`src/rtl/alu_unit_pkg.sv`:
```
// Shared types and constants for the integer execution stage: word/ROB types,
// op-code encodings and the result-queue entry layout.
package alu_unit_pkg;

  localparam int unsigned WORD    = 32;
  localparam int unsigned ROB_BIT = 4;
  localparam int unsigned OPT_BIT = 6;
  localparam int unsigned Q_DEPTH = 2;

  localparam logic TRUE  = 1'b1;
  localparam logic FALSE = 1'b0;

  typedef logic [WORD-1:0]    word_t;
  typedef logic [ROB_BIT-1:0] ROB_IDX;
  typedef logic [OPT_BIT-1:0] INST_OPT;

  localparam word_t  ZERO_WORD    = '0;
  localparam ROB_IDX ZERO_ROB_IDX = '0;

  localparam INST_OPT OPT_NONE  = 6'd0;
  localparam INST_OPT OPT_LUI   = 6'd1;
  localparam INST_OPT OPT_AUIPC = 6'd2;
  localparam INST_OPT OPT_JAL   = 6'd3;
  localparam INST_OPT OPT_JALR  = 6'd4;
  localparam INST_OPT OPT_BEQ   = 6'd5;
  localparam INST_OPT OPT_BNE   = 6'd6;
  localparam INST_OPT OPT_BLT   = 6'd7;
  localparam INST_OPT OPT_BGE   = 6'd8;
  localparam INST_OPT OPT_BLTU  = 6'd9;
  localparam INST_OPT OPT_BGEU  = 6'd10;
  localparam INST_OPT OPT_ADD   = 6'd11;
  localparam INST_OPT OPT_SUB   = 6'd12;
  localparam INST_OPT OPT_SLL   = 6'd13;
  localparam INST_OPT OPT_SLT   = 6'd14;
  localparam INST_OPT OPT_SLTU  = 6'd15;
  localparam INST_OPT OPT_XOR   = 6'd16;
  localparam INST_OPT OPT_SRL   = 6'd17;
  localparam INST_OPT OPT_SRA   = 6'd18;
  localparam INST_OPT OPT_OR    = 6'd19;
  localparam INST_OPT OPT_AND   = 6'd20;
  localparam INST_OPT OPT_ADDI  = 6'd21;
  localparam INST_OPT OPT_SLTI  = 6'd22;
  localparam INST_OPT OPT_SLTIU = 6'd23;
  localparam INST_OPT OPT_XORI  = 6'd24;
  localparam INST_OPT OPT_ORI   = 6'd25;
  localparam INST_OPT OPT_ANDI  = 6'd26;
  localparam INST_OPT OPT_SLLI  = 6'd27;
  localparam INST_OPT OPT_SRLI  = 6'd28;
  localparam INST_OPT OPT_SRAI  = 6'd29;

  typedef struct packed {
    ROB_IDX rob_idx;
    word_t  val;
    logic   jump;
    word_t  target;
  } alu_res_t;

endpackage

```
`src/rtl/alu_unit_if.sv`:
```
// Dispatch (RS -> ALU) and CDB broadcast channel of the integer execution stage.
interface alu_unit_if;
  import alu_unit_pkg::*;

  logic    alu_ena;
  INST_OPT alu_opt;
  word_t   alu_val1;
  word_t   alu_val2;
  word_t   alu_imm;
  word_t   alu_pc;
  ROB_IDX  alu_rob_idx;
  logic    alu_full;

  logic    cdb_gnt;
  logic    cdb_alu_valid;
  ROB_IDX  cdb_alu_src;
  word_t   cdb_alu_val;
  logic    cdb_alu_jump;
  word_t   cdb_alu_target;

  modport master (
    output alu_ena, alu_opt, alu_val1, alu_val2, alu_imm, alu_pc, alu_rob_idx, cdb_gnt,
    input  alu_full, cdb_alu_valid, cdb_alu_src, cdb_alu_val, cdb_alu_jump, cdb_alu_target
  );

  modport slave (
    input  alu_ena, alu_opt, alu_val1, alu_val2, alu_imm, alu_pc, alu_rob_idx, cdb_gnt,
    output alu_full, cdb_alu_valid, cdb_alu_src, cdb_alu_val, cdb_alu_jump, cdb_alu_target
  );
endinterface

```
`src/rtl/alu_unit_core.sv`:
```
// Combinational RV32I integer/branch/jump datapath: (opt, operands, pc) -> (val, jump, target).
module alu_core
  import alu_unit_pkg::*;
(
  input  INST_OPT opt,
  input  word_t   val1,
  input  word_t   val2,
  input  word_t   imm,
  input  word_t   pc,
  output word_t   val,
  output logic    jump,
  output word_t   target
);

  logic       is_imm;
  word_t      op_b;
  logic [4:0] shamt;
  word_t      br_tgt;
  word_t      jalr_sum;

  always_comb begin
    is_imm   = opt inside {OPT_ADDI, OPT_SLTI, OPT_SLTIU, OPT_XORI, OPT_ORI, OPT_ANDI,
                           OPT_SLLI, OPT_SRLI, OPT_SRAI};
    op_b     = is_imm ? imm : val2;
    shamt    = op_b[4:0];
    br_tgt   = pc + imm;
    jalr_sum = val1 + imm;

    val    = ZERO_WORD;
    jump   = FALSE;
    target = ZERO_WORD;

    case (opt)
      OPT_ADD,  OPT_ADDI:  val = val1 + op_b;
      OPT_SUB:             val = val1 - op_b;
      OPT_SLL,  OPT_SLLI:  val = val1 << shamt;
      OPT_SLT,  OPT_SLTI:  val = WORD'($signed(val1) < $signed(op_b));
      OPT_SLTU, OPT_SLTIU: val = WORD'(val1 < op_b);
      OPT_XOR,  OPT_XORI:  val = val1 ^ op_b;
      OPT_SRL,  OPT_SRLI:  val = val1 >> shamt;
      OPT_SRA,  OPT_SRAI:  val = WORD'($signed(val1) >>> shamt);
      OPT_OR,   OPT_ORI:   val = val1 | op_b;
      OPT_AND,  OPT_ANDI:  val = val1 & op_b;
      OPT_LUI:             val = imm;
      OPT_AUIPC:           val = br_tgt;
      OPT_JAL: begin
        val    = pc + WORD'(4);
        jump   = TRUE;
        target = br_tgt;
      end
      OPT_JALR: begin
        val    = pc + WORD'(4);
        jump   = TRUE;
        target = {jalr_sum[WORD-1:1], 1'b0};
      end
      // Branches write no register; target is reported even when not taken.
      OPT_BEQ:  begin jump = (val1 == val2);                   target = br_tgt; end
      OPT_BNE:  begin jump = (val1 != val2);                   target = br_tgt; end
      OPT_BLT:  begin jump = ($signed(val1) <  $signed(val2)); target = br_tgt; end
      OPT_BGE:  begin jump = ($signed(val1) >= $signed(val2)); target = br_tgt; end
      OPT_BLTU: begin jump = (val1 <  val2);                   target = br_tgt; end
      OPT_BGEU: begin jump = (val1 >= val2);                   target = br_tgt; end
      default: ;
    endcase
  end

endmodule

```
`src/rtl/alu_unit.sv`:
```
// Integer execution stage: computes dispatched ops, buffers results in a small
// queue and broadcasts the head on the ALU CDB channel under arbiter grant.
module alu_unit
  import alu_unit_pkg::*;
(
  input  logic clk,
  input  logic rst,
  input  logic rdy,
  input  logic rb,
  alu_unit_if.slave bus
);

  localparam int unsigned PTR_W = (Q_DEPTH > 1) ? $clog2(Q_DEPTH) : 1;
  localparam int unsigned CNT_W = $clog2(Q_DEPTH + 1);

  alu_res_t          q_q [Q_DEPTH];
  alu_res_t          q_d [Q_DEPTH];
  logic [PTR_W-1:0]  head_q, head_d;
  logic [PTR_W-1:0]  tail_q, tail_d;
  logic [CNT_W-1:0]  count_q, count_d;

  word_t    core_val;
  logic     core_jump;
  word_t    core_target;
  alu_res_t new_entry;
  alu_res_t head_entry;
  logic     push, pop, push_ok, not_empty;

  alu_core u_core (
    .opt    (bus.alu_opt),
    .val1   (bus.alu_val1),
    .val2   (bus.alu_val2),
    .imm    (bus.alu_imm),
    .pc     (bus.alu_pc),
    .val    (core_val),
    .jump   (core_jump),
    .target (core_target)
  );

  // Queue bookkeeping; a full queue still accepts a push if the head leaves the same cycle.
  always_comb begin
    q_d     = q_q;
    head_d  = head_q;
    tail_d  = tail_q;
    count_d = count_q;

    not_empty = (count_q != '0);
    push      = bus.alu_ena && rdy && !rb;
    pop       = not_empty && bus.cdb_gnt && rdy;
    push_ok   = push && ((count_q != CNT_W'(Q_DEPTH)) || pop);
    new_entry = '{rob_idx: bus.alu_rob_idx, val: core_val, jump: core_jump, target: core_target};

    if (rb) begin
      head_d  = '0;
      tail_d  = '0;
      count_d = '0;
    end else begin
      if (push_ok) begin
        q_d[tail_q] = new_entry;
        tail_d      = PTR_W'(tail_q + PTR_W'(1));
      end
      if (pop) begin
        head_d = PTR_W'(head_q + PTR_W'(1));
      end
      case ({push_ok, pop})
        2'b10:   count_d = CNT_W'(count_q + CNT_W'(1));
        2'b01:   count_d = CNT_W'(count_q - CNT_W'(1));
        default: ;
      endcase
    end
  end

  always_ff @(posedge clk) begin
    if (rst) begin
      q_q     <= '{default: '0};
      head_q  <= '0;
      tail_q  <= '0;
      count_q <= '0;
    end else begin
      q_q     <= q_d;
      head_q  <= head_d;
      tail_q  <= tail_d;
      count_q <= count_d;
    end
  end

  // CDB fields come straight from the registered head entry, blanked when empty.
  always_comb begin
    head_entry         = not_empty ? q_q[head_q] : '0;
    bus.cdb_alu_valid  = not_empty;
    bus.cdb_alu_src    = head_entry.rob_idx;
    bus.cdb_alu_val    = head_entry.val;
    bus.cdb_alu_jump   = head_entry.jump;
    bus.cdb_alu_target = head_entry.target;
    bus.alu_full       = (count_q >= CNT_W'(Q_DEPTH - 1));
  end

endmodule

```
`src/flat_wrapper.sv`:
```
// flat-port wrapper written by rule: the top's interface ports become plain ports
module alu_unit_flat import alu_unit_pkg::*;
  (clk, rst, rdy, rb, bus_alu_ena, bus_alu_opt, bus_alu_val1, bus_alu_val2, bus_alu_imm, bus_alu_pc, bus_alu_rob_idx, bus_cdb_gnt, bus_alu_full, bus_cdb_alu_valid, bus_cdb_alu_src, bus_cdb_alu_val, bus_cdb_alu_jump, bus_cdb_alu_target);
  alu_unit_if bus_i ();
  input  logic clk;
  input  logic rst;
  input  logic rdy;
  input  logic rb;
  input wire logic [$bits(bus_i.alu_ena)-1:0] bus_alu_ena;
  input wire logic [$bits(bus_i.alu_opt)-1:0] bus_alu_opt;
  input wire logic [$bits(bus_i.alu_val1)-1:0] bus_alu_val1;
  input wire logic [$bits(bus_i.alu_val2)-1:0] bus_alu_val2;
  input wire logic [$bits(bus_i.alu_imm)-1:0] bus_alu_imm;
  input wire logic [$bits(bus_i.alu_pc)-1:0] bus_alu_pc;
  input wire logic [$bits(bus_i.alu_rob_idx)-1:0] bus_alu_rob_idx;
  input wire logic [$bits(bus_i.cdb_gnt)-1:0] bus_cdb_gnt;
  output wire logic [$bits(bus_i.alu_full)-1:0] bus_alu_full;
  output wire logic [$bits(bus_i.cdb_alu_valid)-1:0] bus_cdb_alu_valid;
  output wire logic [$bits(bus_i.cdb_alu_src)-1:0] bus_cdb_alu_src;
  output wire logic [$bits(bus_i.cdb_alu_val)-1:0] bus_cdb_alu_val;
  output wire logic [$bits(bus_i.cdb_alu_jump)-1:0] bus_cdb_alu_jump;
  output wire logic [$bits(bus_i.cdb_alu_target)-1:0] bus_cdb_alu_target;
  assign bus_i.alu_ena = bus_alu_ena;
  assign bus_i.alu_opt = bus_alu_opt;
  assign bus_i.alu_val1 = bus_alu_val1;
  assign bus_i.alu_val2 = bus_alu_val2;
  assign bus_i.alu_imm = bus_alu_imm;
  assign bus_i.alu_pc = bus_alu_pc;
  assign bus_i.alu_rob_idx = bus_alu_rob_idx;
  assign bus_i.cdb_gnt = bus_cdb_gnt;
  assign bus_alu_full = bus_i.alu_full;
  assign bus_cdb_alu_valid = bus_i.cdb_alu_valid;
  assign bus_cdb_alu_src = bus_i.cdb_alu_src;
  assign bus_cdb_alu_val = bus_i.cdb_alu_val;
  assign bus_cdb_alu_jump = bus_i.cdb_alu_jump;
  assign bus_cdb_alu_target = bus_i.cdb_alu_target;
  alu_unit u_core (.clk(clk), .rst(rst), .rdy(rdy), .rb(rb), .bus(bus_i));
endmodule
```
`config.mk`:
```
export PLATFORM = asap7
export DESIGN_NAME = alu_unit_flat
export DESIGN_NICKNAME = d
export VERILOG_FILES = /design/src/rtl/alu_unit_pkg.sv /design/src/rtl/alu_unit_if.sv /design/src/rtl/alu_unit_core.sv /design/src/rtl/alu_unit.sv /design/src/flat_wrapper.sv
export SDC_FILE = /design/constraint.sdc
export NUM_CORES = 1
export LEC_CHECK = 0
export ABC_AREA = 1
export BUFFER_PORTS_ARGS = -buffer_cell BUFx2_ASAP7_75t_R
export CAP_MARGIN = 30
export CORE_UTILIZATION = 40
export CORNER = BC
export CTS_BUF_LIST = BUFx4_ASAP7_75t_R
export CTS_CLUSTER_DIAMETER = 15
export DETAILED_ROUTE_END_ITERATION = 6
export SLEW_MARGIN = 0
export SYNTH_ARGS = -nofsm -noshare
export SYNTH_HDL_FRONTEND = slang
export SYNTH_HIERARCHICAL = 1
export SYNTH_MINIMUM_KEEP_SIZE = 0
export SYNTH_SLANG_ARGS = --single-unit
```
`constraint.sdc`:
```
# times in ps, capacitances in fF
create_clock -name clk -period 570 [get_ports clk]
set_input_delay 114 -clock clk [delete_from_list [all_inputs] [get_ports clk]]
set_output_delay 114 -clock clk [all_outputs]
set_load 0.5 [all_outputs]
```
== Word level (Yosys, flattened, before mapping) ==
Index checks and enable logic that the tools add are counted.

* Bits in registers: 142
* Input port bits: 144
* Output and inout port bits: 71
* Word-level logic and storage cells: 109

* Add/subtract/negate cells: 9
* $lt $le $gt $ge: 10
* Equal/unequal tests: 34
* Shift operators: 3
* Muxes and demuxes: 12
* Bitwise operators: 6
* Reduce and logical (&&, ||, !) cells: 24

{| class="wikitable"
|+ Operators with widths
! operator !! number
|-
| $pmux W32 S13 || 1
|-
| $mux W69 || 5
|-
| $bwmux W138 || 1
|-
| $lt A32 B32 Y1 || 4
|-
| $add A32 B32 Y32 || 3
|-
| $eq A6 B5 Y1 const B || 14
|-
| $demux W69 S1 || 1
|-
| $ge A32 B32 Y1 || 2
|-
| $pmux W32 S2 || 1
|-
| $eq A6 B4 Y1 const B || 8
|-
| $add A32 B3 Y32 const B || 1
|-
| $and A32 B32 Y32 || 1
|-
| $eq A32 B32 Y1 || 1
|-
| $mux W32 || 1
|-
| $ne A32 B32 Y1 || 1
|-
| $or A32 B32 Y32 || 1
|-
| $shl A32 B5 Y32 || 1
|-
| $shr A32 B5 Y32 || 1
|-
| $sshr A32 B5 Y32 || 1
|-
| $sub A32 B32 Y32 || 1
|-
| $xor A32 B32 Y32 || 1
|-
| $eq A6 B3 Y1 const B || 4
|-
| $reduce_or A2 Y1 || 11
|-
| $eq A6 B2 Y1 const B || 2
|-
| other kinds (21) || 30
|}

== Logic depth before layout (Yosys ltp) ==
Gate-level depths: netlist of the first run.

* Depth after elaboration: 7
* Mapped depth: 30
* Mapped depth without buffers: 29

== Hierarchy ==
Netlist of the first run, hierarchy kept.

{| class="wikitable"
|+ By module, submodules not included
! module !! instances !! cells each !! area an instance (um2) !! sequential area each (um2)
|-
| alu_core || 1 || 3133 || 308.207 || 0.000
|-
| alu_unit || 1 || 661 || 97.482 || 41.407
|}

== Least setup slack after synthesis of the first run ==
Ideal clock, no wire load.

* Path type: input -> register
* Start: input port bus_alu_opt[5]
* End: register u_core/q_q[133] (netlist name)
* Library setup time: 15.0 ps
* Data arrival time: 562.6 ps
* Data required time: 555.0 ps
* Path slack: -7.6 ps
* Stages: 29
* Buffers on the path: 2
* Cell sequence: INVx1 -> NAND2x1 -> BUFx3 -> AOI21x1 -> NOR2x1 -> NAND2x2 -> NOR2x2 -> BUFx12f -> NAND2x1 -> AOI21x1 -> NOR2x2 -> NOR2x1 -> NAND2x1 -> NOR2x1 -> OAI21x1 -> AOI21x1 -> AOI21x1 -> OA211x2 -> FAx1 -> AO221x1 -> AOI21x1 -> NAND2x1 -> NOR2x1 -> NAND2x1 -> NOR3x1 -> NAND3x1 -> NOR2x1 -> OAI21x1 -> OA21x2

* Longest elaborated chain between the ends: 6
* Elaborated cells on any way between the ends: 45
* Those cells by class: add/sub: 2; eq/ne: 23; shift: 3; mux: 3; bitwise: 3; reduce/logical: 11

{| class="wikitable"
|+ Ends and longest elaborated chain
! item !! RTL line !! RTL
|-
| from (decl) || flat_wrapper.sv:10 || <nowiki>input wire logic [$bits(bus_i.alu_opt)-1:0] bus_alu_opt;</nowiki>
|-
| $eq A6 B5 Y1 || alu_unit_core.sv:22, alu_unit_core.sv:33 ||
|-
| $reduce_bool A9 Y1 || alu_unit_core.sv:22 || <nowiki>is_imm = opt inside {OPT_ADDI, OPT_SLTI, OPT_SLTIU, OPT_XORI, OPT_ORI, OPT_ANDI,</nowiki>
|-
| $mux W32 || alu_unit_core.sv:24 || <nowiki>op_b = is_imm ? imm : val2;</nowiki>
|-
| $add A32 B32 Y32, or another cell as far along || alu_unit_core.sv:34 || <nowiki>OPT_ADD, OPT_ADDI: val = val1 + op_b;</nowiki>
|-
| $pmux W32 S13 (*) || alu_unit_core.sv:33 || <nowiki>case (opt)</nowiki>
|-
| net u_core.core_val[31] || alu_unit.sv:22 || <nowiki>word_t core_val;</nowiki>
|-
| $bwmux W138 (*) || alu_unit.sv:59 || <nowiki>q_d[tail_q] = new_entry;</nowiki>
|-
| to (signal assigned) || alu_unit.sv:80 || <nowiki>q_q <= q_d;</nowiki>
|-
| to (decl) || alu_unit.sv:16 || <nowiki>alu_res_t q_q [Q_DEPTH];</nowiki>
|}

Mark *: on every way through the listed nets, which the timed path passes. The rest lies on a longest branch.
A chain may end at the register's enable or synchronous reset.

== Worst setup path in the final report of the first run ==
* Start: input port bus_alu_opt[1]
* End: register u_core/q_q[123] (netlist name)

The elaborated chain is that of the path after synthesis.

==> results of run 1 <==
worst min-delay path by stage:
stage	slack (ps)	depth (start not counted)	from	to
5_1_grt	48	2	u_core/q_q[52]	u_core/q_q[52]
6_report	47	2	u_core/q_q[20]	u_core/q_q[20]
4_1_cts	48	2	u_core/q_q[63]	u_core/q_q[63]
2_1_floorplan	45	2	u_core/q_q[0]	u_core/q_q[0]
3_5_place_dp	47	2	u_core/q_q[4]	u_core/q_q[4]
3_3_place_gp	47	2	u_core/q_q[65]	u_core/q_q[65]
cell families (layout without fill, tap and decap cells):
| kind of cell | after synthesis | in the layout | synth area share (%) |
|---|---|---|---|
| AND/OR/NAND/NOR | 1251 | 1251 | 29.8 |
| buffers and inverters | 633 | 1012 | 9.60 |
| adder cells (fa/ha/maj) | 27 | 27 | 0.981 |
| flip-flops | 142 | 142 | 10.2 |
| AO/OA/AOI/OAI | 1621 | 1621 | 44.7 |
| XOR/XNOR | 120 | 120 | 4.75 |
cell usage after synthesis (11+ instances only):
cell,number,share of area [%]
AOI21x1,612,18
NAND2x1,453,9.8
INVx1,398,4.3
OAI21x1,386,11
NOR2x1,333,7.2
AO21x1,287,6.2
OA21x2,205,5.2
AND2x2,187,4.0
BUFx2,144,2.6
DFFHQNx1,142,10
XOR2x2,88,3.5
AND3x1,66,1.4
NAND3x1,54,2.1
NOR3x1,40,1.6
NOR2x2,33,1.2
BUFx3,32,0.69
NAND2x2,30,1.1
XNOR2x2,30,1.2
AO32x1,21,0.60
MAJx2,21,0.68
OA211x2,20,0.58
OR2x2,20,0.43
AO221x1,18,0.65
AOI211x1,17,0.73
AOI22x1,16,0.58
AO22x1,14,0.45
BUFx12f,13,0.84
INVx2,13,0.19
OR4x1,13,0.33
BUFx6f,12,0.43
OAI22x1,11,0.40
sequential cells by signal (all words and copies together), names as in the netlist:
signal / flops
u_core/tail_q: 1
u_core/head_q: 1
u_core/count_q: 2
u_core/q_q: 138
power groups by stage:
stage,sequential (W),combinational (W),clock (W)
global placement,0.000413,0.00122,0
finish,0.000399,0.00125,0.000235
CTS,0.000399,0.00123,0.000238
detailed placement,0.000413,0.00122,0
floorplan,0.000412,0.000961,0
global route,0.000399,0.00128,0.000250
tightest hold or removal path, delay by kind of cell (launching register included):
kind	cells	cell delay, ps
AOI/OAI and AO/OA	2	21
DFF	1	40
through the flow:
stage          utilization (%)  power, W
2_1_floorplan                -   0.00137
3_3_place_gp              44.0   0.00163
6_report                  44.3   0.00188
4_1_cts                   44.3   0.00186
3_5_place_dp              44.0   0.00164
5_1_grt                   44.3   0.00193
metal layers:
metal	part of all wire (%)	track usage (%)
M4	15	6.53
M5	3.0	2.89
M3	47	29.1
M7	0.0069	0
M6	0.055	0
M2	35	33.5
area by class of cell:
class                           instances  area [um2]
Clock inverter                         12       0.889
Sequential cell                       142        41.4
Fill cell                            5619         559
Tap cell                              293        8.54
Clock buffer                           20        2.04
Multi-Input combinational cell       3019         326
Timing Repair Buffer                  565        48.6
Inverter                              415        18.5
what timing repair did:
item,4_1_cts,5_1_grt
gates resized for setup,0,2
hold buffers,0,0
endpoints found under the setup margin,0,14
==> flow_summary_export.csv, run 1 <==
group,metric,value,unit
yosys,netlist_instances,3794,
timing,finalSetupViolCount,0,
clock_tree,cts_root_buf,"BUFx4",
power_and_ir_drop,max-vdd-ir-drop,3.15,mV
floorplan,core,1000,um2
worst_setup_path,r2r_slack,267,ps
drt,totalWireLength,14500,um
min_path,hold_class,"flip-flop to flip-flop",
placed_design,place_area,442,um2
clock_tree,insertion_delay,55,ps
power_and_ir_drop,comb_power_share,66.3,%
placed_design,dpl.cell_count,4432,
timing,whs,47.3,ps
floorplan,core.rowCount,117,
placed_design,gp_congestion,0.710,
finish,layout_common_cells,"AOI21x1 (612), NAND2x1 (450), INVx1 (397), OAI21x1 (386), NOR2x1 (333)",
timing,skew,3.03,ps
finish,final_common_cell,"AOI21x1",
floorplan,fp.dieW,33.8,um
worst_setup_path,critPathLaunch,"bus_alu_opt[1]",
drt,vias,36509,
drt,viasPerCell,8.17,
global_routing,overflow,0,
power_and_ir_drop,clkPwrFrac,12.5,%
timing,fin_crit,568,ps
finish,syn_to_final_growth,9.81,%
drt,m2_length,5140,um
placed_design,io_buffers,214,
clock_tree,cts_tree,"built",
finish,final_cells,4466,
worst_setup_path,required,615,ps
floorplan,fp.dieArea,1150,um2
timing,tightest_slew,243,ps
yosys,ys.flop_type,"DFFHQNx1",
finish,drive_above_1_share,30.2,%
floorplan,die_h,33.8,um
timing,slew_violations,0,
power_and_ir_drop,p_int,0.000949,W
worst_setup_path,path_class,"input pin to flip-flop",
drt,drt_iter0_drc,722,
worst_setup_path,cp-end-kind,"flip-flop",
worst_setup_path,crit_top_cell,"NAND2x2",
worst_setup_path,cp_top_family,"buffers and inverters",
floorplan,ioPinCount,215,
placed_design,dpl.hpwl,12600,um
timing,max_freq,1760,MHz
drt,firstDrtPassIters,4,
run,cap_violations,0,
power_and_ir_drop,pwr-share-seq,21.2,%
yosys,async_flop_share,0,%
drt,m3_length,6800,um
clock_tree,cts_setup_buffers,0,
placed_design,dp_slack,-29.7,ps
timing,rsz0062_at_grt,"false",
worst_setup_path,cp-start-kind,"input pin",
worst_setup_path,crit_arrival,614,ps
global_routing,grt_max_degree,84,
timing,fin_ws,1.61,ps
power_and_ir_drop,netSwitchingPower,0.000930,W
finish,antenna_cells,0,
drt,wl_per_cell,3.26,um
drt,m4_wirelength,2150,um
yosys,yosysWarningCount,34,
drt,ant_nets,0,
global_routing,grt_usage,14.8,%
drt,drc,0,
worst_setup_path,crit_chain,"BUFx2 -> NAND2x1 -> INVx2 -> NAND2x2 -> AOI21x1 -> INVx1 -> NAND2x2 -> NOR2x2 -> BUFx6f -> NAND2x2 -> NAND2x2 -> BUFx3 -> INVx6 -> BUFx6f -> AOI21x1 -> NOR2x1 -> AO21x1 -> OA21x2 -> NAND2x1 -> AOI21x1 -> NAND2x1 -> OA21x2",
worst_setup_path,critical_path_buf_inv_count,7,
power_and_ir_drop,swShare,49.5,%
yosys,synth_area_per_cell,0.107,um2
finish,design_area,445,um2
clock_tree,cts_buffers,17,
timing,min_period_over_period,99.7,%
outcome,status,"finished, final reports clean",
timing,maxSlewHeadroom,24.1,%
power_and_ir_drop,leakagePower,295,nW
worst_setup_path,r2r-start,"u_core/head_q",
clock_tree,cts-htree-levels,4,
yosys,ys_types,48,
finish,nets,4310,
clock_tree,clkTransAtPathRegs,18,ps
worst_setup_path,cp.depth,22,
clock_tree,cts_sinks,142,
yosys,synth_area,406,um2
yosys,synth_seq_cells,142,
clock_tree,cts_max_path_buffers,2,
timing,fin_setup_tns,0,ps
global_routing,grt_pass1_vias,31053,
global_routing,grt_pass1_wl,20300,um
worst_setup_path,cp_slowest_stage_delay,42,ps
worst_setup_path,worst-path-max-fanout,42,
worst_setup_path,worst-r2r-cell-count,3,
floorplan,start_util,40.4,%
timing,hold_viol,0,
yosys,yosysSeqAreaShare,10.2,%
worst_setup_path,slowest_stage,"INVx6",
worst_setup_path,reg2reg_to,"u_core/head_q",
worst_setup_path,endpoint,"u_core/q_q[123]",
power_and_ir_drop,power-per-cell-area,4220,nW/um2
yosys,synth_fp_nets,3944,
(Power assumes the default switching activity.)
==> inputs of run 2 (changes only) <==
- RECOVER_POWER: not set -> 25
==> run 2 against run 1 <==
Compared with the run above:
- the run now ends with capacitance limit, slew limit unresolved
- total power about the same
- clock power barely moved
- critical path depth is the same
- via count up 0.14%
- wire length barely moved
- cell area about the same
- critical endpoint unchanged
- largest power group unchanged
==> flow_summary_export.csv, run 2 (synthesis gave the netlist of run 1 again) <==
group,metric,value,unit
run,cap_violations,1,
finish,drive_above_1_share,30.2,%
floorplan,ioPinCount,215,
finish,largest_register,"u_core/q_q",
worst_setup_path,critical_path_buf_inv_count,7,
timing,maxSlewHeadroom,-27.6,%
finish,design_area,445,um2
finish,largest_reg_flops,138,
timing,skew,3.03,ps
global_routing,grt_pass1_vias,31053,
outcome,violations,"capacitance limit, slew limit",
finish,fill_cells,5621,
timing,max_freq,1760,MHz
worst_setup_path,slowest_stage,"INVx6",
drt,viasPerCell,8.19,
timing,hold_viol,0,
timing,tightest_slew,408,ps
worst_setup_path,crit_chain,"BUFx2 -> NAND2x1 -> INVx2 -> NAND2x2 -> AOI21x1 -> INVx1 -> NAND2x2 -> NOR2x2 -> BUFx6f -> NAND2x2 -> NAND2x2 -> BUFx3 -> INVx6 -> BUFx6f -> AOI21x1 -> NOR2x1 -> AO21x1 -> OA21x2 -> NAND2x1 -> AOI21x1 -> NAND2x1 -> OA21x2",
clock_tree,clkTransAtPathRegs,19,ps
floorplan,fp.dieArea,1150,um2
clock_tree,cts-htree-levels,4,
clock_tree,cts_sinks,142,
global_routing,grt_max_degree,84,
clock_tree,cts_max_path_buffers,2,
power_and_ir_drop,max-vdd-ir-drop,3.15,mV
worst_setup_path,worst-path-max-fanout,42,
global_routing,grt_pass1_wl,20300,um
placed_design,dp_slack,-29.7,ps
finish,nets,4310,
global_routing,grt_usage,14.8,%
clock_tree,cts_buffers,17,
floorplan,fp.dieW,33.8,um
power_and_ir_drop,power-per-cell-area,4220,nW/um2
clock_tree,hold_buffers,0,
timing,fin_ws,0.340,ps
worst_setup_path,crit_arrival,615,ps
placed_design,gp_congestion,0.710,
clock_tree,cts_root_buf,"BUFx4",
timing,finalSetupViolCount,0,
drt,vias,36559,
power_and_ir_drop,leakagePower,295,nW
drt,wl_per_cell,3.26,um
finish,final_common_cell,"AOI21x1",
global_routing,overflow,0,
worst_setup_path,crit_top_cell,"NAND2x2",
timing,rsz0062_at_grt,"false",
worst_setup_path,cp_top_family,"buffers and inverters",
floorplan,core,1000,um2
floorplan,start_util,40.4,%
placed_design,io_buffers,214,
outcome,status,"finished, violations left",
drt,firstDrtPassIters,4,
worst_setup_path,path_class,"input pin to flip-flop",
drt,drt_iter0_drc,723,
timing,slew_violations,84,
finish,syn_to_final_growth,9.78,%
worst_setup_path,required,615,ps
placed_design,dpl.hpwl,12600,um
timing,min_period_over_period,99.9,%
finish,layout_common_cells,"AOI21x1 (612), NAND2x1 (450), INVx1 (397), OAI21x1 (386), NOR2x1 (333)",
clock_tree,cts_tree,"built",
finish,antenna_cells,0,
placed_design,place_area,442,um2
worst_setup_path,cp-end-kind,"flip-flop",
drt,ant_nets,0,
clock_tree,insertion_delay,55,ps
drt,totalWireLength,14500,um
worst_setup_path,cp-start-kind,"input pin",
floorplan,die_h,33.8,um
worst_setup_path,cp_slowest_stage_delay,42,ps
drt,drc,0,
timing,fin_crit,570,ps
finish,utilization,44.3,%
finish,top_regs,"u_core/q_q (138), u_core/count_q (2)",
floorplan,core.rowCount,117,
min_path,hold_class,"flip-flop to flip-flop",
==> run 2: changes by cell type in the layout (fill, tap and decap cells not counted) <==
cell	change
BUFx2	+5
BUFx4	-1
BUFx3	-3
BUFx6f	-1
==> run 2: worst min-delay path: cells and delay by family (launching register included) <==
| family | cells | cell delay [ps] |
|---|---|---|
| flops | 1 | 40 |
| compound gates | 2 | 21 |
==> run 2: cell type report <==
class,instances,area [um2],share of cell area [%]
Multi-Input combinational cell,3019,326,73.1
Timing Repair Buffer,565,48.4,10.9
Clock inverter,12,0.889,0.200
Tap cell,293,8.54,1.92
Clock buffer,20,2.04,0.458
Sequential cell,142,41.4,9.30
Inverter,415,18.5,4.16
==> run 2: path summary, 6_finish.rpt <==
| kind | cells after the start | slack, ps | from | to |
|---|---|---|---|---|
| worst min-delay path | 2 | 47 | u_core/q_q[20] | u_core/q_q[20] |
| worst max-delay path | 22 | 0.3 | bus_alu_opt[1] | u_core/q_q[123] |
| worst max register to register | 3 | 267 | u_core/head_q | u_core/head_q |
| worst min register to register | 2 | 47 | u_core/q_q[20] | u_core/q_q[20] |
==> run 2: layer usage <==
metal	wire length [um]	share of wire, %	vias to the layer above	track usage, %
M7	1	0.0069	-	0
M6	8	0.055	2	0
M5	441	3.0	10	2.89
M4	2150	15	243	6.53
M3	6800	47	2734	29.1
M2	5140	35	20049	33.5
M1	-	-	13521	-
==> run 2: power by group <==
part / switching, W / internal, W
logic: 0.000778 / 0.000468
registers: 0.00000970 / 0.000389
clock network: 0.000142 / 0.0000932
total: 0.000930 / 0.000950
==> run 2: what timing repair did <==
action	CTS	global route
endpoints found under the setup margin	0	14
setup buffers	0	0
resized for setup	0	2
==> run 2: stage by stage <==
step	hold slack, ps	TNS [ps]	std cells	power (W)
3_3_place_gp	46.9	-837	4432	0.00163
3_5_place_dp	47.4	-1100	4432	0.00164
5_1_grt	48.2	0	4466	0.00193
6_report	47.3	0	4466	0.00188
2_1_floorplan	45.3	0	3794	0.00137
4_1_cts	47.5	0	4464	0.00186
==> inputs of run 3 (changes only) <==
- CTS_BUF_LIST: BUFx4_ASAP7_75t_R -> BUFx8_ASAP7_75t_R
==> run 3 against run 2 <==
Compared with the run above:
- the run still ends with capacitance limit, slew limit unresolved
- total power rose by 4.0%
- setup slack gained 3.6 ps
- register-to-register slack improved by 2 ps
==> flow_summary_export.csv, run 3 (synthesis gave the netlist of run 1 again) <==
group,metric,value,unit
finish,largest_register,"u_core/q_q",
finish,fill_cells,5619,
worst_setup_path,slowest_stage,"BUFx3",
timing,rsz0062_at_grt,"false",
drt,ant_nets,0,
clock_tree,cts_tree,"built",
drt,wl_per_cell,3.26,um
finish,antenna_cells,0,
worst_setup_path,worst-path-max-fanout,42,
clock_tree,cts_sinks,142,
outcome,violations,"capacitance limit, slew limit",
worst_setup_path,crit_arrival,604,ps
power_and_ir_drop,swShare,47.8,%
global_routing,grt_max_degree,84,
power_and_ir_drop,max-vdd-ir-drop,3.41,mV
worst_setup_path,crit_top_cell,"NAND2x2",
worst_setup_path,cp-end-kind,"flip-flop",
power_and_ir_drop,clkPwrFrac,15.7,%
floorplan,core,1000,um2
timing,fin_crit,566,ps
floorplan,fp.dieW,33.8,um
finish,final_common_cell,"AOI21x1",
worst_setup_path,cp-start-kind,"input pin",
finish,utilization,44.5,%
floorplan,start_util,40.4,%
clock_tree,cts_setup_buffers,0,
power_and_ir_drop,p_int,0.00102,W
timing,max_freq,1770,MHz
clock_tree,cts-htree-levels,4,
global_routing,overflow,0,
floorplan,fp.dieArea,1150,um2
worst_setup_path,path_class,"input pin to flip-flop",
floorplan,core.rowCount,117,
placed_design,gp_congestion,0.710,
finish,final_cells,4466,
worst_setup_path,worst-r2r-cell-count,3,
worst_setup_path,required,608,ps
finish,top_regs,"u_core/q_q (138), u_core/count_q (2)",
placed_design,dpl.cell_count,4432,
timing,min_period_over_period,99.3,%
floorplan,ioPinCount,215,
drt,totalWireLength,14500,um
global_routing,grt_pass1_vias,31052,
timing,maxSlewHeadroom,-27.2,%
clock_tree,cts_buffers,17,
floorplan,die_h,33.8,um
timing,slew_violations,84,
power_and_ir_drop,leakagePower,297,nW
global_routing,grt_pass1_wl,20300,um
timing,fin_setup_tns,0,ps
global_routing,grt_usage,14.8,%
power_and_ir_drop,netSwitchingPower,0.000936,W
finish,drive_above_1_share,30.1,%
drt,drt_iter0_drc,731,
clock_tree,insertion_delay,47,ps
timing,tightest_slew,407,ps
min_path,hold_class,"flip-flop to flip-flop",
power_and_ir_drop,power-per-cell-area,4380,nW/um2
worst_setup_path,cp_top_family,"buffers and inverters",
worst_setup_path,cp_slowest_stage_delay,38,ps
timing,hold_viol,0,
drt,drc,0,
clock_tree,clkTransAtPathRegs,12,ps
drt,firstDrtPassIters,5,
drt,viasPerCell,8.20,
timing,skew,1.94,ps
finish,largest_reg_flops,138,
worst_setup_path,critical_path_buf_inv_count,7,
min_path,hold_depth,2,
clock_tree,cts_max_path_buffers,2,
placed_design,dpl.hpwl,12600,um
power_and_ir_drop,pwr-share-seq,20.5,%
worst_setup_path,cp.depth,22,
finish,layout_common_cells,"AOI21x1 (612), NAND2x1 (450), INVx1 (400), OAI21x1 (386), NOR2x1 (333)",
worst_setup_path,crit_chain,"BUFx2 -> NAND2x1 -> INVx2 -> NAND2x2 -> AOI21x1 -> INVx1 -> NAND2x2 -> NOR2x2 -> BUFx6f -> NAND2x2 -> NAND2x2 -> BUFx3 -> CKINVDCx8 -> BUFx6f -> AOI21x1 -> NOR2x1 -> AO21x1 -> OA21x2 -> NAND2x1 -> AOI21x1 -> NAND2x1 -> OA21x2",
drt,vias,36615,
finish,nets,4310,
placed_design,io_buffers,214,
timing,finalSetupViolCount,0,
clock_tree,cts_root_buf,"BUFx8",
finish,syn_to_final_growth,10.1,%
power_and_ir_drop,comb_power_share,63.8,%
outcome,status,"finished, violations left",
run,cap_violations,1,
[run 3: cell count changes in the layout (fill, tap and decap cells not counted)]
cell	previous run	this run
INVx6	1	0
INVx2	18	16
INVx1	397	400
BUFx8	0	19
BUFx4	20	0
CKINVDCx8	0	1
[run 3: path summary, 6_finish.rpt]
check,start,to,slack [ps]
worst min register to register,u_core/q_q[48],u_core/q_q[48],47
worst max register to register,u_core/head_q,u_core/head_q,269
worst min-delay path,u_core/q_q[48],u_core/q_q[48],47
worst max-delay path,bus_alu_opt[1],u_core/q_q[123],4
[run 3: cell type report]
type	count	area, um2	area share (%)
timing repair buffer	565	48.4	10.8
multi-input combinational	3019	326	72.8
tap	293	8.54	1.91
clock buffer	19	3.32	0.744
sequential	142	41.4	9.27
clock inverter	13	0.904	0.202
inverter	415	18.7	4.19
[run 3: tightest hold or removal path, delay by kind of cell (launching register included)]
kind | cells | cell delay [ps]
flip-flops | 1 | 38
AO/OA/AOI/OAI | 2 | 21
[run 3: power groups by stage]
| stage | Clock [W] | Sequential, W | Combinational [W] |
|---|---|---|---|
| after global routing | 0.000323 | 0.000401 | 0.00128 |
| final | 0.000307 | 0.000401 | 0.00125 |
| after floorplan | 0 | 0.000412 | 0.000961 |
| after detailed placement | 0 | 0.000413 | 0.00122 |
| after global placement | 0 | 0.000413 | 0.00122 |
| after CTS | 0.000311 | 0.000401 | 0.00123 |
[run 3: metrics by stage]
stage	setup slack [ps]	cell area (um2)	hold slack (ps)	power (W)
after floorplan	0.358	406	45.3	0.00137
final	3.98	447	47.4	0.00196
after detailed placement	-29.7	442	47.4	0.00164
after global routing	0.888	447	48.6	0.00201
after global placement	-25.1	442	46.9	0.00163
after CTS	27.5	446	47.7	0.00194
[run 3: repair_timing]
| action | CTS | global route |
|---|---|---|
| hold buffers | 0 | 0 |
| endpoints found under the setup margin | 0 | 34 |
| resized for setup | 0 | 3 |
| endpoints found under the hold margin | 0 | 0 |
[run 3: routing by layer]
metal | track usage, % | part of all wire [%] | wire length, um
M7 | 0 | 0.027 | 4
M6 | 0 | 0.034 | 5
M5 | 2.87 | 3.0 | 441
M4 | 6.56 | 15 | 2160
M3 | 29.1 | 47 | 6790
M2 | 33.5 | 35 | 5150
